This run uses the ASAP7 PDK with modified .lib files. The gates' delay, capacitance and power values were changed, so the results differ from those of the original ASAP7. The other PDK files (.lef, .gds, wire RC) are unchanged.

File: src/rtl/fetch_unit.sv
// Instruction fetch stage: owns the fetch PC, issues in-order imem requests
// and buffers responses for decode, dropping wrong-path data after redirect.
module fetch_unit #(
  parameter logic [31:0] RESET_PC   = 32'h0000_0000,
  parameter int unsigned FIFO_DEPTH = 2
) (
  input  logic        clk_i,
  input  logic        rst_ni,
  input  logic        redirect_i,
  input  logic [31:0] redirect_pc_i,
  output logic        imem_req_o,
  output logic [31:0] imem_addr_o,
  input  logic        imem_gnt_i,
  input  logic        imem_rvalid_i,
  input  logic [31:0] imem_rdata_i,
  output logic        if_valid_o,
  output logic [31:0] if_instr_o,
  output logic [31:0] if_pc_o,
  input  logic        if_ready_i
);

  localparam int unsigned AW = $clog2(FIFO_DEPTH);
  localparam logic [AW:0] DEPTH = (AW+1)'(FIFO_DEPTH);

  typedef enum logic [1:0] {
    BOOT  = 2'd0,
    RUN   = 2'd1,
    DRAIN = 2'd2
  } state_t;

  state_t        state;
  logic [31:0]   pc;
  logic [AW:0]   outstanding;
  logic [AW:0]   out_next;
  logic [AW:0]   fifo_count;
  logic [AW:0]   credit_used;
  logic [AW-1:0] tag_wptr;
  logic [AW-1:0] tag_rptr;
  logic [AW-1:0] fifo_wptr;
  logic [AW-1:0] fifo_rptr;
  logic [31:0]   tag_q      [FIFO_DEPTH];
  logic [31:0]   fifo_pc    [FIFO_DEPTH];
  logic [31:0]   fifo_instr [FIFO_DEPTH];
  logic          xfer;
  logic          rsp;
  logic          push;
  logic          pop;

  assign if_valid_o = (fifo_count != '0) & !redirect_i;
  assign if_instr_o = fifo_instr[fifo_rptr];
  assign if_pc_o    = fifo_pc[fifo_rptr];
  assign pop        = if_valid_o & if_ready_i;

  // A slot popped this cycle is free before any new response can land,
  // which is what lets a 1-cycle memory stream at one word per cycle.
  assign credit_used = fifo_count - (AW+1)'(pop) + outstanding;

  assign imem_req_o  = (state == RUN) & !redirect_i & (credit_used < DEPTH);
  assign imem_addr_o = pc;
  assign xfer        = imem_req_o & imem_gnt_i;

  assign rsp  = imem_rvalid_i & (outstanding != '0);
  assign push = rsp & (state == RUN) & !redirect_i;

  assign out_next = outstanding + (AW+1)'(xfer) - (AW+1)'(rsp);

  always_ff @(posedge clk_i or negedge rst_ni) begin
    if (!rst_ni) begin
      state       <= BOOT;
      pc          <= RESET_PC;
      outstanding <= '0;
      tag_wptr    <= '0;
      tag_rptr    <= '0;
      for (int i = 0; i < FIFO_DEPTH; i++) begin
        tag_q[i] <= '0;
      end
    end else begin
      outstanding <= out_next;
      if (xfer) begin
        tag_q[tag_wptr] <= pc;
        tag_wptr        <= tag_wptr + AW'(1);
      end
      if (rsp) begin
        tag_rptr <= tag_rptr + AW'(1);
      end
      if (redirect_i) begin
        pc <= redirect_pc_i & ~32'h3;
      end else if (xfer) begin
        pc <= pc + 32'd4;
      end
      unique case (state)
        BOOT: state <= RUN;
        RUN: begin
          if (redirect_i && out_next != '0) begin
            state <= DRAIN;
          end
        end
        DRAIN: begin
          if (out_next == '0) begin
            state <= RUN;
          end
        end
        default: state <= BOOT;
      endcase
    end
  end

  always_ff @(posedge clk_i or negedge rst_ni) begin
    if (!rst_ni) begin
      fifo_count <= '0;
      fifo_wptr  <= '0;
      fifo_rptr  <= '0;
      for (int i = 0; i < FIFO_DEPTH; i++) begin
        fifo_pc[i]    <= '0;
        fifo_instr[i] <= '0;
      end
    end else if (redirect_i) begin
      fifo_count <= '0;
      fifo_wptr  <= '0;
      fifo_rptr  <= '0;
    end else begin
      fifo_count <= fifo_count + (AW+1)'(push) - (AW+1)'(pop);
      if (push) begin
        fifo_pc[fifo_wptr]    <= tag_q[tag_rptr];
        fifo_instr[fifo_wptr] <= imem_rdata_i;
        fifo_wptr             <= fifo_wptr + AW'(1);
      end
      if (pop) begin
        fifo_rptr <= fifo_rptr + AW'(1);
      end
    end
  end

  rvalid_expected: assert property (
    @(posedge clk_i) disable iff (!rst_ni)
    imem_rvalid_i |-> outstanding != '0
  );

endmodule

File: config.mk
export PLATFORM = asap7
export DESIGN_NAME = fetch_unit
export DESIGN_NICKNAME = d
export VERILOG_FILES = /design/src/rtl/fetch_unit.sv
export SDC_FILE = /design/constraint.sdc
export NUM_CORES = 1
export LEC_CHECK = 0
export BC_NLDM_LIB_FILES = /design/modified/asap7sc7p5t_AO_RVT_FF_nldm_211120.lib /design/modified/asap7sc7p5t_INVBUF_RVT_FF_nldm_220122.lib /design/modified/asap7sc7p5t_OA_RVT_FF_nldm_211120.lib /design/modified/asap7sc7p5t_SIMPLE_RVT_FF_nldm_211120.lib /design/modified/asap7sc7p5t_SEQ_RVT_FF_nldm_220123.lib
export BUFFER_PORTS_ARGS = -buffer_cell BUFx4_ASAP7_75t_R
export CORE_AREA = 1 1 21.7 21.9
export CORNER = BC
export CTS_BUF_LIST = BUFx4_ASAP7_75t_R BUFx8_ASAP7_75t_R
export CTS_CLUSTER_DIAMETER = 15
export DETAILED_ROUTE_END_ITERATION = 16
export DIE_AREA = 0 0 22.7 22.9
export SETUP_SLACK_MARGIN = 10.0
export SLEW_MARGIN = 25
export SYNTH_ARGS = -nofsm -noshare
export SYNTH_HDL_FRONTEND = slang
export SYNTH_SLANG_ARGS = --single-unit
File: constraint.sdc
# times in ps, capacitances in fF
create_clock -name clk_i -period 195 [get_ports clk_i]
set_input_delay 9.75 -clock clk_i [delete_from_list [all_inputs] [get_ports clk_i]]
set_output_delay 9.75 -clock clk_i [all_outputs]
set_load 5 [all_outputs]
File: asap7_excerpts/config.mk
# Some lines of asap7/config.mk
# The design's config.mk overrides what is set with ?=.
export DONT_USE_CELLS          = *x1p*_ASAP7* *xp*_ASAP7*
export DONT_USE_CELLS          += SDF* ICG*
export PLACE_DENSITY ?= 0.60
export MIN_ROUTING_LAYER       ?= M2
export MIN_CLK_ROUTING_LAYER   ?= M4
export MAX_ROUTING_LAYER       ?= M7
File: asap7_excerpts/tech.lef
# Some lines of asap7/lef/asap7_tech_1x_201209.lef
LAYER M2
  TYPE ROUTING ;
  DIRECTION HORIZONTAL ;
  WIDTH 0.018 ;
  PITCH 0.045 0.036 ;
END M2
LAYER M3
  TYPE ROUTING ;
  DIRECTION VERTICAL ;
  PITCH 0.036 ;
  WIDTH 0.018 ;
END M3
LAYER M4
  TYPE ROUTING ;
  DIRECTION HORIZONTAL ;
  PITCH 0.048 ;
  WIDTH 0.024 ;
END M4
LAYER M5
  TYPE ROUTING ;
  DIRECTION VERTICAL ;
  PITCH 0.048 ;
  WIDTH 0.024 ;
END M5
LAYER M6
  TYPE ROUTING ;
  DIRECTION HORIZONTAL ;
  PITCH 0.064 ;
  WIDTH 0.032 ;
END M6
LAYER M7
  TYPE ROUTING ;
  DIRECTION VERTICAL ;
  PITCH 0.064 ;
  WIDTH 0.032 ;
  TYPE ROUTING ;
  DIRECTION VERTICAL ;
END M7
# Some lines of asap7/lef/asap7sc7p5t_28_R_1x_220121a.lef
SITE asap7sc7p5t
  CLASS CORE ;
  SIZE 0.054 BY 0.270 ;
END asap7sc7p5t
File: asap7_excerpts/setRC.tcl
# Some lines of asap7/setRC.tcl
# Resistance in kohm and capacitance in fF, per um of wire. Final timing uses extracted values instead.
set_layer_rc -layer M2 -resistance 4.62311E-02 -capacitance 1.84542E-01
set_layer_rc -layer M3 -resistance 3.63251E-02 -capacitance 1.53955E-01
set_layer_rc -layer M4 -resistance 2.03083E-02 -capacitance 1.89434E-01
set_layer_rc -layer M5 -resistance 1.93005E-02 -capacitance 1.71593E-01
set_layer_rc -layer M6 -resistance 1.18619E-02 -capacitance 1.76146E-01
set_layer_rc -layer M7 -resistance 1.25311E-02 -capacitance 1.47030E-01
set_wire_rc -signal -resistance 3.23151E-02 -capacitance 1.73323E-01
set_wire_rc -clock -resistance 5.13971E-02 -capacitance 1.44549E-01
File: asap7_excerpts/modified/cells.lib
/* modified .lib (not the original values) */
/* Excerpt of the modified library that the flow read. It holds, for a selection of cell families,
   the type with the most total area after synthesis (run 1). It also covers part of the worst setup
   path after layout (run 1). Some of that path's arcs have their delay table, with only the index
   points near the path's slews and loads. Of an arc's conditions, only those that set its delay on
   the path are kept. The other tables are samples, cut to their first index points. Units and
   nominal conditions, the same in each file, are given once. Everything else is left out. */
/* /design/modified/asap7sc7p5t_AO_RVT_FF_nldm_211120.lib (modified) */
library (asap7sc7p5t_AO_RVT_FF_nldm_211120) {
  delay_model : table_lookup;
  capacitive_load_unit (1,ff);
  leakage_power_unit : "1pW";
  time_unit : "1ps";
  voltage_unit : "1V";
  nom_voltage : 0.77;
  lu_table_template (delay_template_7x7_x1) {
    variable_1 : input_net_transition;
    variable_2 : total_output_net_capacitance;
  }
  power_lut_template (power_template_7x7_x1) {
    variable_1 : input_transition_time;
    variable_2 : total_output_net_capacitance;
  }
  cell (AO21x1_ASAP7_75t_R) {
    area : 0.08748;
    leakage_power () {
      value : 74.6337;
    }
    pin (Y) {
      direction : output;
      function : "(A1 * A2) + (B)";
      timing () {
        related_pin : "A1";
        timing_sense : positive_unate;
        timing_type : combinational;
        cell_rise (delay_template_7x7_x1) {
          index_1 ("5, 10");
          index_2 ("0.72, 1.44");
          values ( \
            "6.64497, 7.87082", \
            "7.11812, 8.34597" \
          );
        }
      }
      internal_power () {
        related_pin : "B";
        when : "(!A1 * !A2)";
        rise_power (power_template_7x7_x1) {
          index_1 ("5, 10, 20");
          index_2 ("0.72, 1.44");
          values ( \
            "0.113352, 0.118685", \
            "0.10791, 0.112298", \
            "0.104723, 0.1087" \
          );
        }
      }
    }
    pin (A1) {
      direction : input;
      capacitance : 0.651008;
      rise_capacitance : 0.651008;
      fall_capacitance : 0.642177;
    }
    pin (A2) {
      direction : input;
      capacitance : 0.665882;
      rise_capacitance : 0.665882;
      fall_capacitance : 0.665701;
    }
    pin (B) {
      direction : input;
      capacitance : 0.666186;
      rise_capacitance : 0.658159;
      fall_capacitance : 0.666186;
    }
  }
}
/* /design/modified/asap7sc7p5t_INVBUF_RVT_FF_nldm_220122.lib (modified) */
library (asap7sc7p5t_INVBUF_RVT_FF_nldm_211120) {
  lu_table_template (delay_template_7x7_x1) {
    variable_1 : input_net_transition;
    variable_2 : total_output_net_capacitance;
  }
  cell (BUFx2_ASAP7_75t_R) {
    area : 0.0729;
    leakage_power () {
      value : 128.728;
    }
    pin (Y) {
      direction : output;
      function : "A";
    }
    pin (A) {
      direction : input;
      capacitance : 0.68091;
      rise_capacitance : 0.68091;
      fall_capacitance : 0.680513;
    }
  }
  cell (BUFx4_ASAP7_75t_R) {
    area : 0.10206;
    pin (Y) {
      direction : output;
      function : "A";
      timing () {
        related_pin : "A";
        timing_sense : positive_unate;
        timing_type : combinational;
        cell_rise (delay_template_7x7_x1) {
          index_1 ("5, 10");
          index_2 ("2.88, 5.76");
          values ( \
            "18.1212, 20.8152", \
            "19.6878, 22.4463" \
          );
        }
      }
    }
    pin (A) {
      direction : input;
      capacitance : 0.68672;
      rise_capacitance : 0.68672;
      fall_capacitance : 0.686157;
    }
  }
  cell (INVx1_ASAP7_75t_R) {
    area : 0.04374;
    leakage_power () {
      value : 42.4011;
    }
    pin (Y) {
      direction : output;
      function : "!A";
      timing () {
        related_pin : "A";
        timing_sense : negative_unate;
        timing_type : combinational;
        cell_rise (delay_template_7x7_x1) {
          index_1 ("5, 10, 20");
          index_2 ("0.72, 1.44");
          values ( \
            "3.08884, 4.26332", \
            "3.96784, 5.26345", \
            "5.2118, 6.93276" \
          );
        }
      }
    }
    pin (A) {
      direction : input;
      capacitance : 0.683716;
      rise_capacitance : 0.683678;
      fall_capacitance : 0.683716;
    }
  }
}
/* /design/modified/asap7sc7p5t_OA_RVT_FF_nldm_211120.lib (modified) */
library (asap7sc7p5t_OA_RVT_FF_nldm_211120) {
  lu_table_template (delay_template_7x7_x1) {
    variable_1 : input_net_transition;
    variable_2 : total_output_net_capacitance;
  }
  power_lut_template (power_template_7x7_x1) {
    variable_1 : input_transition_time;
    variable_2 : total_output_net_capacitance;
  }
  cell (OA21x2_ASAP7_75t_R) {
    area : 0.10206;
    leakage_power () {
      value : 117.209;
    }
    pin (Y) {
      direction : output;
      function : "(A1 * B) + (A2 * B)";
      timing () {
        related_pin : "B";
        timing_sense : positive_unate;
        timing_type : combinational;
        when : "(A1 * !A2)";
        cell_rise (delay_template_7x7_x1) {
          index_1 ("5, 10, 20");
          index_2 ("1.44, 2.88");
          values ( \
            "11.03, 12.7646", \
            "11.6543, 13.3878", \
            "12.8735, 14.6046" \
          );
        }
      }
      internal_power () {
        related_pin : "B";
        when : "(!A1 * A2)";
        rise_power (power_template_7x7_x1) {
          index_1 ("5, 10, 20");
          index_2 ("1.44, 2.88");
          values ( \
            "0.130449, 0.136486", \
            "0.126904, 0.132541", \
            "0.124047, 0.12808" \
          );
        }
      }
    }
    pin (A1) {
      direction : input;
      capacitance : 0.742028;
      rise_capacitance : 0.732144;
      fall_capacitance : 0.742028;
    }
    pin (A2) {
      direction : input;
      capacitance : 0.778188;
      rise_capacitance : 0.778188;
      fall_capacitance : 0.778105;
    }
    pin (B) {
      direction : input;
      capacitance : 0.763585;
      rise_capacitance : 0.763585;
      fall_capacitance : 0.755102;
    }
  }
}
/* /design/modified/asap7sc7p5t_SIMPLE_RVT_FF_nldm_211120.lib (modified) */
library (asap7sc7p5t_SIMPLE_RVT_FF_nldm_250407) {
  lu_table_template (delay_template_7x7) {
    variable_1 : input_net_transition;
    variable_2 : total_output_net_capacitance;
  }
  cell (AND2x2_ASAP7_75t_R) {
    area : 0.08748;
    cell_leakage_power : 96.8729;
    leakage_power () {
      value : 96.8729;
    }
    pin (Y) {
      direction : output;
      function : "(A * B)";
      timing () {
        related_pin : "A";
        timing_sense : positive_unate;
        timing_type : combinational;
        cell_rise (delay_template_7x7) {
          index_1 ("5, 10");
          index_2 ("1.44, 2.88, 5.76");
          values ( \
            "8.50268, 9.9586, 12.4701", \
            "9.07021, 10.5247, 13.0329" \
          );
        }
      }
    }
    pin (A) {
      direction : input;
      capacitance : 0.508974;
      rise_capacitance : 0.508974;
      fall_capacitance : 0.498812;
    }
    pin (B) {
      direction : input;
      capacitance : 0.51931;
      rise_capacitance : 0.518525;
      fall_capacitance : 0.51931;
    }
  }
  cell (MAJx2_ASAP7_75t_R) {
    area : 0.13122;
    cell_leakage_power : 117.821;
    leakage_power () {
      value : 117.821;
    }
    pin (Y) {
      direction : output;
      function : "(A * B) + (A * C) + (B * C)";
      timing () {
        related_pin : "A";
        timing_sense : positive_unate;
        timing_type : combinational;
        cell_rise (delay_template_7x7) {
          index_1 ("5, 10, 20");
          index_2 ("1.44, 2.88, 5.76");
          values ( \
            "11.3871, 13.1489, 16.1627", \
            "12.3768, 14.1358, 17.1423", \
            "14.3345, 16.0883, 19.0878" \
          );
        }
      }
    }
    pin (A) {
      direction : input;
      capacitance : 0.59408;
      rise_capacitance : 0.59408;
      fall_capacitance : 0.593805;
    }
    pin (B) {
      direction : input;
      capacitance : 1.12563;
      rise_capacitance : 1.11569;
      fall_capacitance : 1.12563;
    }
    pin (C) {
      direction : input;
      capacitance : 0.969354;
      rise_capacitance : 0.967059;
      fall_capacitance : 0.969354;
    }
  }
  cell (NAND2x1_ASAP7_75t_R) {
    area : 0.08748;
    cell_leakage_power : 67.181;
    leakage_power () {
      value : 67.181;
    }
    pin (Y) {
      direction : output;
      function : "(!A) + (!B)";
      timing () {
        related_pin : "A";
        timing_sense : negative_unate;
        timing_type : combinational;
        cell_rise (delay_template_7x7) {
          index_1 ("20, 40");
          index_2 ("0.72, 1.44, 2.88");
          values ( \
            "10.9419, 13.0749, 16.7", \
            "14.6783, 17.4196, 22.1429" \
          );
        }
      }
    }
    pin (A) {
      direction : input;
      capacitance : 0.927923;
      rise_capacitance : 0.927923;
      fall_capacitance : 0.898967;
    }
    pin (B) {
      direction : input;
      capacitance : 0.929273;
      rise_capacitance : 0.927888;
      fall_capacitance : 0.929273;
    }
  }
  cell (NOR2x1_ASAP7_75t_R) {
    area : 0.08748;
    cell_leakage_power : 78.4427;
    leakage_power () {
      value : 78.4427;
    }
    pin (Y) {
      direction : output;
      function : "(!A * !B)";
      timing () {
        related_pin : "A";
        timing_sense : negative_unate;
        timing_type : combinational;
        cell_rise (delay_template_7x7) {
          index_1 ("5, 10, 20");
          index_2 ("0.72, 1.44");
          values ( \
            "4.46188, 5.70414", \
            "5.26333, 6.54524", \
            "6.29585, 7.82425" \
          );
        }
      }
    }
    pin (A) {
      direction : input;
      capacitance : 0.860658;
      rise_capacitance : 0.831673;
      fall_capacitance : 0.860658;
    }
    pin (B) {
      direction : input;
      capacitance : 0.87231;
      rise_capacitance : 0.87231;
      fall_capacitance : 0.870762;
    }
  }
  cell (OR3x1_ASAP7_75t_R) {
    area : 0.08748;
    cell_leakage_power : 113.578;
    leakage_power () {
      value : 113.578;
    }
    pin (Y) {
      direction : output;
      function : "(A) + (B) + (C)";
      timing () {
        related_pin : "A";
        timing_sense : positive_unate;
        timing_type : combinational;
        cell_rise (delay_template_7x7) {
          index_1 ("5, 10, 20");
          index_2 ("0.72, 1.44");
          values ( \
            "5.49204, 6.63636", \
            "6.26571, 7.41147", \
            "7.32248, 8.48474" \
          );
        }
      }
    }
    pin (A) {
      direction : input;
      capacitance : 0.725601;
      rise_capacitance : 0.725601;
      fall_capacitance : 0.724238;
    }
    pin (B) {
      direction : input;
      capacitance : 0.680638;
      rise_capacitance : 0.667621;
      fall_capacitance : 0.680638;
    }
    pin (C) {
      direction : input;
      capacitance : 0.717357;
      rise_capacitance : 0.702811;
      fall_capacitance : 0.717357;
    }
  }
  cell (TIEHIx1_ASAP7_75t_R) {
    area : 0.04374;
    cell_leakage_power : 1.18484;
    leakage_power () {
      value : 1.18484;
    }
    pin (H) {
      direction : output;
      function : "1";
    }
  }
  cell (XNOR2x2_ASAP7_75t_R) {
    area : 0.16038;
    cell_leakage_power : 186.782;
    leakage_power () {
      value : 186.782;
    }
    pin (Y) {
      direction : output;
      function : "(A * B) + (!A * !B)";
      timing () {
        related_pin : "A";
        timing_sense : non_unate;
        timing_type : combinational;
        cell_rise (delay_template_7x7) {
          index_1 ("5, 10");
          index_2 ("1.44, 2.88, 5.76");
          values ( \
            "10.9897, 12.1914, 14.349", \
            "11.6021, 12.8067, 14.962" \
          );
        }
      }
    }
    pin (A) {
      direction : input;
      capacitance : 1.158;
      rise_capacitance : 1.15114;
      fall_capacitance : 1.158;
    }
    pin (B) {
      direction : input;
      capacitance : 1.08534;
      rise_capacitance : 1.08534;
      fall_capacitance : 0.982492;
    }
  }
}
/* /design/modified/asap7sc7p5t_SEQ_RVT_FF_nldm_220123.lib (modified) */
library (asap7sc7p5t_SEQ_RVT_FF_nldm_220123) {
  lu_table_template (delay_template_7x7) {
    variable_1 : input_net_transition;
    variable_2 : total_output_net_capacitance;
  }
  power_lut_template (passive_power_template_7x1) {
    variable_1 : input_transition_time;
  }
  cell (DFFASRHQNx1_ASAP7_75t_R) {
    area : 0.37908;
    leakage_power () {
      value : 186.858;
    }
    pin (QN) {
      direction : output;
      function : "IQN";
      timing () {
        related_pin : "CLK";
        timing_sense : non_unate;
        timing_type : rising_edge;
        cell_fall (delay_template_7x7) {
          index_1 ("10, 20");
          index_2 ("0.72, 1.44, 2.88, 5.76");
          values ( \
            "31.2048, 34.4219, 39.6015, 47.4984", \
            "33.5026, 36.7146, 41.9013, 49.7986" \
          );
        }
      }
    }
    pin (CLK) {
      direction : input;
      capacitance : 0.483026;
      rise_capacitance : 0.483026;
      fall_capacitance : 0.48284;
      internal_power () {
        when : "(!D * !RESETN * !SETN * !QN)";
        rise_power (passive_power_template_7x1) {
          index_1 ("5, 10");
          values ( \
            "0.297705, 0.293397" \
          );
        }
      }
    }
    pin (D) {
      direction : input;
      capacitance : 0.598492;
      rise_capacitance : 0.598492;
      fall_capacitance : 0.595691;
    }
    pin (RESETN) {
      direction : input;
      capacitance : 0.770793;
      rise_capacitance : 0.770793;
      fall_capacitance : 0.768291;
    }
    pin (SETN) {
      direction : input;
      capacitance : 1.11788;
      rise_capacitance : 1.11563;
      fall_capacitance : 1.11788;
    }
    ff (IQN,IQNN) {
      clear : "!SETN";
      clocked_on : "CLK";
      next_state : "!D";
      preset : "!RESETN";
    }
  }
}
# results with the modified .lib
# Cells and area after synthesis (run 1), for the excerpt's cell types
# cell count total_area_um2
set synth_cells_by_type {}
lappend synth_cells_by_type {DFFASRHQNx1 224 84.914}
lappend synth_cells_by_type {OA21x2 155 15.819}
lappend synth_cells_by_type {AO21x1 164 14.347}
lappend synth_cells_by_type {NOR2x1 134 11.722}
lappend synth_cells_by_type {NAND2x1 126 11.022}
lappend synth_cells_by_type {INVx1 140 6.124}
lappend synth_cells_by_type {BUFx2 63 4.593}
lappend synth_cells_by_type {OR3x1 16 1.400}
lappend synth_cells_by_type {XNOR2x2 5 0.802}
lappend synth_cells_by_type {AND2x2 5 0.437}
lappend synth_cells_by_type {MAJx2 1 0.131}
lappend synth_cells_by_type {TIEHIx1 1 0.044}
lappend synth_cells_by_type {{other types (28)} 144 17.379}
lappend synth_cells_by_type {{all cells} 1178 168.734}

# Cell delays on the worst setup path of the routed design (run 1)
# With extracted wires. A load is pins plus wire; the timer also models wire resistance, so a delay can differ from the table's value at that load.
dict set report layout_launch {
  path_kind {register to output}
  launch_clk_at_ps 74.6
}
# cell arc edge_in_out wire_delay_in_ps input_transition_ps fanout load_cap_fF arc_delay_ps
set layout_path_arcs {}
lappend layout_path_arcs {DFFASRHQNx1 CLK->QN rise->fall 0.0 12.6 2 2.51 38.8}
lappend layout_path_arcs {BUFx6f A->Y fall->fall 0.1 20.8 6 13.57 19.7}
lappend layout_path_arcs {BUFx12f A->Y fall->fall 5.8 24.4 22 21.58 19.5}
lappend layout_path_arcs {NAND2x1 A->Y fall->rise 8.0 29.6 1 0.91 13.3}
lappend layout_path_arcs {OA21x2 B->Y rise->rise 0.1 13.8 1 0.82 11.4}
lappend layout_path_arcs {BUFx4 A->Y rise->rise 0.1 5.0 1 5.30 20.0}
dict set report layout_path_end {
  t_arrival_ps 212.4
  required_ps 185.2
  setup_slack_ps -27.1
}

# results with the modified .lib
==> reports/results.tsv, run 1 <==
stage	metric	value	unit
outcome	outcome	finished with violations	
outcome	failed_checks	setup timing	
cells_and_area	insertedDiodeCount	0	
synthesis	yosys-top-cells-area	DFFASRHQNx1 50%, OA21x2 9.4%, AO21x1 8.5%	
detailed_routing	route.detailed.vias_per_inst	6.237	
synthesis	synth_top_cells_by_count	224 x DFFASRHQNx1, 164 x AO21x1, 155 x OA21x2	
global_routing	grt.busiest_layer	M2	
clock_tree	clock_tree_from_tritoncts	built	
synthesis	netlist.area_leader.share	0.5032	
global_routing	grt_use_m2	0.2236	
worst_setup_path	worstPathRequired	185	ps
sta	period_share	1.139	
clock_tree	cts-root-to-sink-buffers	3	
synthesis	netlist_instances	1178	
placement	buffer_ports.inserted	161	
detailed_routing	route.detailed.wl_per_inst	1.867	um
clock_tree	worst_skew_pair.late_latency	76	ps
synthesis	yosys_register_bits	224	
worst_setup_path	crit_arrival	212	ps
worst_setup_path	worstSetupPathType	flip-flop to primary output	
synthesis	asyncSetResetFlopFracSynth	1.000	
synthesis	ys_types	40	
synthesis	synth.avg_cell_area	0.1432	um^2
global_routing	grt_ovf	0	
placement	dpl.hpwl	2.548	mm
cells_and_area	nNetsFinal	2007	
synthesis	yosys_most_used_dff	DFFASRHQNx1	
flow_run	maxCapViolCount	0	
worst_hold_path	holdCritPathClass	primary input to flip-flop	
detailed_routing	drt_first_iter_violations	325	
worst_setup_path	critical_path.startpoint_type	flip-flop	
sta	drv_slew	0	
power	power_density	36700	mW/mm^2
power	cellLeakagePower	149.1	nW
detailed_routing	number_of_detailed_route_iterations_in_the_first_pass	4	
power	irDropWorstVdd	14.32	mV
synthesis	synth-seq-area-share	0.5032	
sta	transition_time_at_the_pin_with_the_least_slew_margin	141.0	ps
sta	fmax	4.502	GHz
clock_tree	clock_tree.root_cell	BUFx4	
sta	finalHoldViolations	0	
global_routing	grt_pass1_vias	11960	
clock_tree	cts-buffers-inserted	23	
placement	post_dp_cell_area	199.3	um^2
sta	fin_skew	5.537	ps
global_routing	grt_first_pass_wirelength	6.068	mm
detailed_routing	route.detailed.drc	0	
global_routing	groute.usage.overall	0.08743	
clock_tree	total_clock_sinks	224	
sta	finalWorstSetupSlack	-27.11	ps
clock_tree	clkSlewWorstSetupHoldPaths	13	ps
floorplan	floorplan.die_area	519.8	um^2
synthesis	synthDominantAreaCellType	DFFASRHQNx1	
sta	setup_repair_after_global_routing_missed_its_margin	true	
synthesis	yosys_warnings	1	
sta	setup-violations-final	62	
floorplan	core-area	428.9	um^2
cells_and_area	area_growth_syn_to_layout	38.90	%
global_routing	globalRoutem3Util	0.1690	
cells_and_area	share_of_the_core_filled_with_cells	0.5465	
floorplan	top_level_ports	168	
cells_and_area	final_layout_size_suffix_gt1_frac	0.4250	
worst_setup_path	critical_path_peak_fanout	22	
synthesis	synth_most_common_cell	DFFASRHQNx1	
cells_and_area	layout.cell_area.non_filler	234.4	um^2
sta	whs	9.719	ps
global_routing	largest_net_degree_at_the_start_of_global_routing	67	
sta	final.min_clock_period	222.1	ps
floorplan	die_height	22.90	um
clock_tree	htree_levels	1	
detailed_routing	route.final.wire_length	3.934	mm
worst_setup_path	setup.worst_path.end_class	primary output	
synthesis	combined_area_of_all_synthesized_cells	168.7	um^2
detailed_routing	detailroute.via_count	13140	
floorplan	die_width	22.70	um
sta	max_slew_margin	0.5594	
floorplan	row_count	77	
placement	place_congestion	0.5433	
detailed_routing	postRouteAntennaNets	0	
global_routing	m4_usage_in_global_routing	0.02139	
floorplan	starting_utilization_of_the_core_area	0.3935	
[sequential cells by signal, indices dropped and copies added, names as in the netlist]
register,flops
fifo_rptr,1
fifo_pc,60
fifo_instr,64
tag_rptr,1
state,2
tag_q,60
tag_wptr,1
fifo_count,2
outstanding,2
fifo_wptr,1
imem_addr_o,30
[area by class of cell]
type / count / area, um^2
Sequential cell: 224 / 84.91
Inverter: 140 / 6.124
Timing Repair Buffer: 588 / 51.74
Tie cell: 228 / 9.973
Tap cell: 154 / 4.491
Multi-Input combinational cell: 732 / 71.03
Fill cell: 2239 / 194.5
Clock inverter: 7 / 0.3645
Clock buffer: 34 / 5.730
[cells in the final DEF, fill, tap and decap left out, types with 3 or more instances in the layout]
cell         count
DFFASRHQNx1    224
OAI22x1          3
NOR2x1         135
BUFx8           31
AO21x1         163
OR3x1           16
BUFx4f           6
OR2x2           10
NAND2x2          5
OR5x1            4
BUFx3           54
BUFx2          338
NAND2x1        124
AO32x1          19
BUFx6f          30
BUFx12f          4
AND2x2           3
AO21x2          11
INVx1          144
AO221x1          3
OAI21x1          5
AND3x1           3
OR4x1            8
OA21x2         155
BUFx4          158
TIELOx1          4
XNOR2x2          5
TIEHIx1        224
AOI21x1         34
[per-layer routing]
metal  share of wire  routed length (um)
M4             0.096                 376
M7                 0                   0
M3              0.48                1905
M5             0.022                  88
M2              0.40                1564
M6                 0                   0
[repair_timing]
item,4_1_cts,5_1_grt
setup buffers,4,15
hold buffers,338,0
cloned,0,11
resized for setup,16,33
pin swaps,3,7
hold endpoints to repair,345,0
endpoints found under the setup margin,64,141
[stage by stage]
step / setup TNS (ps) / power (W) / setup slack (ps) / cells
2_1_floorplan: 0 / 0.006308 / 23.38 / 1404
3_3_place_gp: 0 / 0.007188 / 16.26 / 1698
3_5_place_dp: 0 / 0.007217 / 16.05 / 1698
4_1_cts: -1468 / 0.008538 / -26.58 / 2081
5_1_grt: -2010 / 0.008944 / -37.29 / 2107
6_report: -1332 / 0.008601 / -27.11 / 2107
[worst paths after layout]
check,depth (start not counted),startpoint,end,slack (ps)
setup / recovery,5,fifo_rptr$_DFFE_PN0P_,if_instr_o[30],-27
hold / removal,7,imem_rdata_i[1],fifo_instr[33]$_DFFE_PN0P_,10
max in group asynchronous,7,rst_ni,state[1]$_DFFE_PN0P_,76
hold reg to reg,1,imem_addr_o[31]$_DFFE_PN0P_,tag_q[31]$_DFFE_PN0P_,29
setup reg to reg,8,fifo_count[1]$_DFF_PN0_,imem_addr_o[12]$_DFFE_PN0P_,15
min in group asynchronous,6,rst_ni,fifo_instr[23]$_DFFE_PN0P_,15
[critical path, cell delays in order, from the launching register on]
cell and delay (ps):
DFFASRHQNx1 39, BUFx6f 20, BUFx12f 20, NAND2x1 13, OA21x2 11, BUFx4 20
[report_power, final]
group | internal (W) | switching, W | leakage, nW
combinational | 0.00188 | 0.00237 | 115
sequential | 0.00259 | 0.000595 | 26.3
clock | 0.000561 | 0.000605 | 7.55
[cell families (layout without fill, tap and decap cells)]
| group | Yosys count | after routing | share of synthesized area |
|---|---|---|---|
| AO/OA/AOI/OAI | 401 | 402 | 0.2382 |
| AND/OR/NAND/NOR | 318 | 321 | 0.1696 |
| flip-flops | 224 | 224 | 0.5032 |
| buffers and inverters | 224 | 769 | 0.07993 |
| XOR/XNOR | 8 | 8 | 0.007690 |
| other | 2 | 228 | 0.0005184 |
| adder cells (fa/ha/maj) | 1 | 1 | 0.0007777 |
No activity file was read; power rests on OpenSTA's default activity.
==> run 2, diff against run 1 <==
- SETUP_SLACK_MARGIN: 10.0 -> default
# results with the modified .lib
==> run 2 against run 1 <==
  * The flow still finishes with violations (setup timing)
  * Via count decreased by 0.49%
  * Setup slack improved by 1.8 ps
  * Wire length decreased by 2.6%
  * Global-route usage about the same
  * Combinational power about the same
  * Clock-buffer cell count unchanged
  * Die area unchanged
  * Sequential power about the same
  * Non-clock buffer count decreased by 5
  * Critical path type unchanged
==> reports/results.tsv, run 2 (synthesis results as in run 1) <==
stage	metric	value	unit
cells_and_area	registers.top_by_ff_count	fifo_instr	
sta	fmax	4.540	GHz
cells_and_area	flip_flop_count_of_the_largest_register_all_copies_and_words_added	64	
cells_and_area	mostFrequentLayoutCell	BUFx2	
placement	place_congestion	0.5433	
cells_and_area	share_of_the_core_filled_with_cells	0.5426	
clock_tree	clkSlewWorstSetupHoldPaths	13	ps
clock_tree	clock_tree_from_tritoncts	built	
worst_setup_path	worstSetupPathType	flip-flop to primary output	
outcome	outcome	finished with violations	
power	cellLeakagePower	146.2	nW
cells_and_area	layout_top_registers	fifo_instr x64, fifo_pc x60, tag_q x60	
sta	tns	-1300	ps
cells_and_area	area_growth_syn_to_layout	37.92	%
cells_and_area	final_layout_size_suffix_gt1_frac	0.4223	
floorplan	core-area	428.9	um^2
power	p_clk_frac	0.136	
sta	max_slew_margin	0.4642	
global_routing	largest_net_degree_at_the_start_of_global_routing	67	
power	switching_share	0.4146	
power	power.share.sequential	0.371	
placement	buffer_ports.inserted	161	
placement	dpl.hpwl	2.548	mm
clock_tree	htree_levels	1	
sta	finalHoldViolations	0	
worst_setup_path	crit_arrival	211	ps
detailed_routing	route.detailed.drc	0	
clock_tree	total_clock_sinks	224	
outcome	failed_checks	setup timing	
power	cell_internal_pwr	0.005031	W
worst_hold_path	holdCritPathClass	primary input to flip-flop	
clock_tree	cts-buffers-inserted	23	
power	p_comb_frac	0.494	
sta	final.min_clock_period	220.3	ps
power	power_density	36930	mW/mm^2
floorplan	row_count	77	
floorplan	floorplan.die_area	519.8	um^2
worst_setup_path	setup.worst_path.end_class	primary output	
sta	setup_repair_after_global_routing_missed_its_margin	true	
detailed_routing	route.detailed.vias_per_inst	6.233	
sta	transition_time_at_the_pin_with_the_least_slew_margin	171.5	ps
worst_setup_path	worstPathRequired	185	ps
global_routing	grt_pass1_vias	12010	
global_routing	grt_ovf	0	
worst_setup_path	critical_path.startpoint_type	flip-flop	
detailed_routing	detailroute.via_count	13080	
cells_and_area	nNetsFinal	1998	
floorplan	die_width	22.70	um
global_routing	groute.usage.overall	0.08773	
detailed_routing	route.detailed.wl_per_inst	1.827	um
detailed_routing	postRouteAntennaNets	0	
global_routing	grt_first_pass_wirelength	6.083	mm
detailed_routing	route.final.wire_length	3.832	mm
worst_setup_path	critical_path_peak_fanout	22	
clock_tree	clock_tree.root_cell	BUFx4	
sta	setup-violations-final	62	
detailed_routing	drt_first_iter_violations	297	
detailed_routing	number_of_detailed_route_iterations_in_the_first_pass	4	
flow_run	maxCapViolCount	0	
power	switching_power	0.003563	W
floorplan	starting_utilization_of_the_core_area	0.3935	
sta	whs	9.910	ps
cells_and_area	most-common-layout-cells	350 x BUFx2, 224 x DFFASRHQNx1, 224 x TIEHIx1, 164 x AO21x1, 159 x BUFx4	
power	irDropWorstVdd	15.61	mV
floorplan	top_level_ports	168	
sta	fin_skew	5.645	ps
sta	finalWorstSetupSlack	-25.26	ps
clock_tree	cts-root-to-sink-buffers	3	
sta	period_share	1.130	
clock_tree	worst_skew_pair.late_latency	76	ps
sta	drv_slew	0	
floorplan	die_height	22.90	um
cells_and_area	insertedDiodeCount	0	
[run 2: layer usage]
metal  wire length (um)  GRT usage  vias up
M7                    0          0        -
M6                    0          0        0
M5                   90    0.01628        0
M4                  360    0.02131      113
M3                 1815     0.1700      657
M2                 1565     0.2241     7183
M1                    -          -     5123
[run 2: worst paths after layout]
check | cells after the start | to | slack, ps | start
min in group asynchronous | 6 | fifo_instr[23]$_DFFE_PN0P_ | 15 | rst_ni
min | 7 | fifo_instr[4]$_DFFE_PN0P_ | 10 | imem_rdata_i[4]
max | 5 | if_instr_o[30] | -25 | fifo_rptr$_DFFE_PN0P_
max in group asynchronous | 7 | state[1]$_DFFE_PN0P_ | 68 | rst_ni
max reg2reg | 8 | imem_addr_o[11]$_DFFE_PN0P_ | 5 | fifo_count[1]$_DFF_PN0_
min reg2reg | 1 | tag_q[31]$_DFFE_PN0P_ | 29 | imem_addr_o[31]$_DFFE_PN0P_
[run 2: power by group through the flow]
stage / sequential [W] / clock [W] / combinational, W
after floorplan: 0.00316 / 0 / 0.00315
after global placement: 0.00321 / 0 / 0.00398
after detailed placement: 0.00321 / 0 / 0.00400
after CTS: 0.00318 / 0.00119 / 0.00421
after global routing: 0.00323 / 0.00125 / 0.00446
final: 0.00318 / 0.00117 / 0.00424
[run 2: critical path: stages, from the launching register on]
cell and delay, ps:
DFFASRHQNx1 39, BUFx6f 20, BUFx12f 19, NAND2x1 13, OA21x2 11, BUFx4 20
[run 2: what timing repair did]
action                                  in CTS  in global routing
hold buffers                               349                  1
setup buffers                                1                  5
endpoints found under the hold margin      345                  1
endpoints found under the setup margin      62                 64
pin swaps                                    0                  4
gates cloned                                 0                  3
resized for setup                           13                 18
[run 2: cell type report]
type	instances	area (um^2)
fillers	2248	196.1
flip-flops and latches	224	84.91
multi-input cells	728	70.44
repair buffers	583	50.68
tie cells	228	9.973
inverters	140	6.124
clock buffers	34	5.730
well taps	154	4.491
clock inverters	7	0.3645
[run 2: stage by stage]
stage | instance area [um^2] | power (W) | cells | setup slack (ps)
floorplan | 178.6 | 0.006308 | 1404 | 23.38
global placement | 199.3 | 0.007188 | 1698 | 16.26
detailed placement | 199.3 | 0.007217 | 1698 | 16.05
CTS | 231.4 | 0.008583 | 2089 | -26.58
global route | 232.7 | 0.008941 | 2098 | -37.29
finish | 232.7 | 0.008594 | 2098 | -25.26
==> run 3, diff against run 2 <==
- HOLD_SLACK_MARGIN: default -> 10.0
# results with the modified .lib
==> run 3 against run 2 <==
  * The flow still finishes with violations (setup timing)
  * Register-to-register slack improved by 5 ps
  * Sequential power barely moved
  * Setup slack got worse by 1.7 ps
  * Non-clock buffer count rose by 51
  * Total power fell by 0.28%
  * Cell area rose by 1.6%
  * Die area did not move
  * Worst hold slack improved by 5.4 ps
==> reports/results.tsv, run 3 (synthesis results as in run 1) <==
stage	metric	value	unit
worst_setup_path	critical_path.startpoint_type	flip-flop	
placement	dpl.hpwl	2.548	mm
clock_tree	cts-buffers-inserted	23	
placement	post_dp_cell_area	199.3	um^2
clock_tree	clock_tree.root_cell	BUFx4	
global_routing	grt_ovf	0	
floorplan	core-area	428.9	um^2
power	cellLeakagePower	149.3	nW
worst_setup_path	crit_arrival	212	ps
floorplan	row_count	77	
clock_tree	htree_levels	1	
flow_run	maxCapViolCount	0	
cells_and_area	num-fill-cells	2236	
sta	finalHoldViolations	0	
outcome	outcome	finished with violations	
cells_and_area	mostFrequentLayoutCell	BUFx2	
clock_tree	worst_skew_pair.late_latency	76	ps
worst_setup_path	worstSetupPathType	flip-flop to primary output	
worst_setup_path	regToRegSetupSlack	10	ps
clock_tree	clkSlewWorstSetupHoldPaths	13	ps
cells_and_area	nNetsFinal	2049	
outcome	failed_checks	setup timing	
worst_setup_path	critPathCapture	if_instr_o[30]	
floorplan	starting_utilization_of_the_core_area	0.3935	
cells_and_area	layout_top_registers	fifo_instr x64, fifo_pc x60, tag_q x60	
worst_setup_path	rr_worst_depth	7	
power	p_comb_frac	0.492	
power	power_density	36250	mW/mm^2
global_routing	largest_net_degree_at_the_start_of_global_routing	67	
cells_and_area	area_of_the_multi_input_gates	70.44	um^2
power	switching_share	0.4149	
floorplan	die_width	22.70	um
global_routing	grt_pass1_vias	12050	
floorplan	top_level_ports	168	
sta	transition_time_at_the_pin_with_the_least_slew_margin	167.3	ps
power	power.share.sequential	0.372	
detailed_routing	route.final.wire_length	3.844	mm
global_routing	groute.usage.overall	0.08693	
clock_tree	clock_tree_from_tritoncts	built	
sta	max_slew_margin	0.4771	
worst_hold_path	holdCritPathClass	primary input to flip-flop	
cells_and_area	final_layout_size_suffix_gt1_frac	0.4371	
sta	finalWorstSetupSlack	-26.97	ps
placement	detailedPlace.worstSlack	16.05	ps
power	post_layout_total_power	0.008570	W
detailed_routing	detailroute.via_count	13170	
sta	fmax	4.505	GHz
power	cell_internal_pwr	0.005014	W
sta	final.min_clock_period	222.0	ps
sta	setup_repair_after_global_routing_missed_its_margin	true	
detailed_routing	route.detailed.vias_per_inst	6.126	
worst_setup_path	crit_start	fifo_rptr$_DFFE_PN0P_	
detailed_routing	route.detailed.drc	0	
worst_setup_path	timing.rr.end	imem_addr_o[6]$_DFFE_PN0P_	
detailed_routing	number_of_detailed_route_iterations_in_the_first_pass	4	
placement	buffer_ports.inserted	161	
cells_and_area	flip_flop_count_of_the_largest_register_all_copies_and_words_added	64	
global_routing	grt_first_pass_wirelength	6.057	mm
power	p_clk_frac	0.136	
cells_and_area	most-common-layout-cells	403 x BUFx2, 224 x DFFASRHQNx1, 224 x TIEHIx1, 164 x AO21x1, 159 x BUFx4	
power	switching_power	0.003555	W
sta	setup-violations-final	62	
cells_and_area	insertedDiodeCount	0	
detailed_routing	route.detailed.wl_per_inst	1.789	um
sta	fin_skew	5.647	ps
power	irDropWorstVdd	15.56	mV
sta	period_share	1.138	
worst_setup_path	critical_path_peak_fanout	22	
worst_setup_path	setup.worst_path.end_class	primary output	
cells_and_area	layout.cell_area.non_filler	236.4	um^2
sta	drv_slew	0	
detailed_routing	postRouteAntennaNets	0	
cells_and_area	storage_element_area	84.91	um^2
cells_and_area	registers.top_by_ff_count	fifo_instr	
worst_setup_path	timing.rr.start	fifo_count[1]$_DFF_PN0_	
worst_setup_path	worstPathRequired	185	ps
placement	place_congestion	0.5433	
floorplan	floorplan.die_area	519.8	um^2
cells_and_area	area_growth_syn_to_layout	40.10	%
clock_tree	cts-root-to-sink-buffers	3	
clock_tree	total_clock_sinks	224	
floorplan	die_height	22.90	um
detailed_routing	drt_first_iter_violations	266	
## run 3: changes by cell type in the layout (fill, tap and decap cells not counted), sizes merged
| cell | previous run | this run |
|---|---|---|
| BUF | 617 | 668 |
## run 3: final cells by class
| type | instances | area share |
|---|---|---|
| flip-flops and latches | 224 | 0.3592 |
| inverters | 140 | 0.02590 |
| clock buffers | 34 | 0.02424 |
| clock inverters | 7 | 0.001542 |
| well taps | 154 | 0.01900 |
| tie cells | 228 | 0.04219 |
| multi-input cells | 728 | 0.2980 |
| repair buffers | 634 | 0.2300 |
## run 3: metal layers
layer / part of all wire / wire, um / global-route usage / up-vias
M7: 0 / 0 / 0 / -
M6: 0 / 0 / 0 / 0
M5: 0.024 / 92 / 0.01643 / 0
M4: 0.090 / 346 / 0.02131 / 119
M3: 0.47 / 1825 / 0.1677 / 602
M2: 0.41 / 1581 / 0.2225 / 7219
M1: - / - / - / 5225
## run 3: worst min path at each step
| stage | from | end | slack [ps] | cells past startpoint |
|---|---|---|---|---|
| after floorplan | rst_ni | fifo_count[0]$_DFF_PN0_ | -4 | 0 |
| after global placement | imem_rdata_i[0] | fifo_instr[32]$_DFFE_PN0P_ | 26 | 2 |
| after detailed placement | imem_rdata_i[1] | fifo_instr[33]$_DFFE_PN0P_ | 26 | 2 |
| after CTS | redirect_pc_i[5] | imem_addr_o[5]$_DFFE_PN0P_ | -26 | 5 |
| after global routing | redirect_pc_i[29] | imem_addr_o[29]$_DFFE_PN0P_ | 11 | 9 |
| final | redirect_pc_i[29] | imem_addr_o[29]$_DFFE_PN0P_ | 15 | 9 |
## run 3: stage by stage
step / hold slack [ps] / utilization / TNS, ps / cells
floorplan: -4.111 / - / 0 / 1404
global placement: 25.76 / 0.4646 / 0 / 1698
detailed placement: 25.89 / 0.4646 / 0 / 1698
CTS: -26.31 / 0.5396 / -1468 / 2089
global route: 10.81 / 0.5512 / -2009 / 2149
finish: 15.30 / 0.5512 / -1310 / 2149
## run 3: power groups by stage
stage	registers (W)	logic, W	clock network (W)
after global placement	0.00321	0.00398	0
after detailed placement	0.00321	0.00400	0
after CTS	0.00318	0.00418	0.00119
after floorplan	0.00316	0.00315	0
after global routing	0.00323	0.00443	0.00125
final	0.00319	0.00422	0.00117
## run 3: what timing repair did
action,CTS,global route
endpoints found under the hold margin,393,17
resized for setup,13,18
gates cloned,0,3
setup buffers,1,3
hold buffers,349,54
pin swaps,0,2
setup endpoints to repair,62,64
## run 3: critical path: stages, from the launching register on
cell and delay [ps]:
DFFASRHQNx1 39, BUFx6f 20, BUFx12f 19, NAND2x1 14, OA21x2 11, BUFx4 20
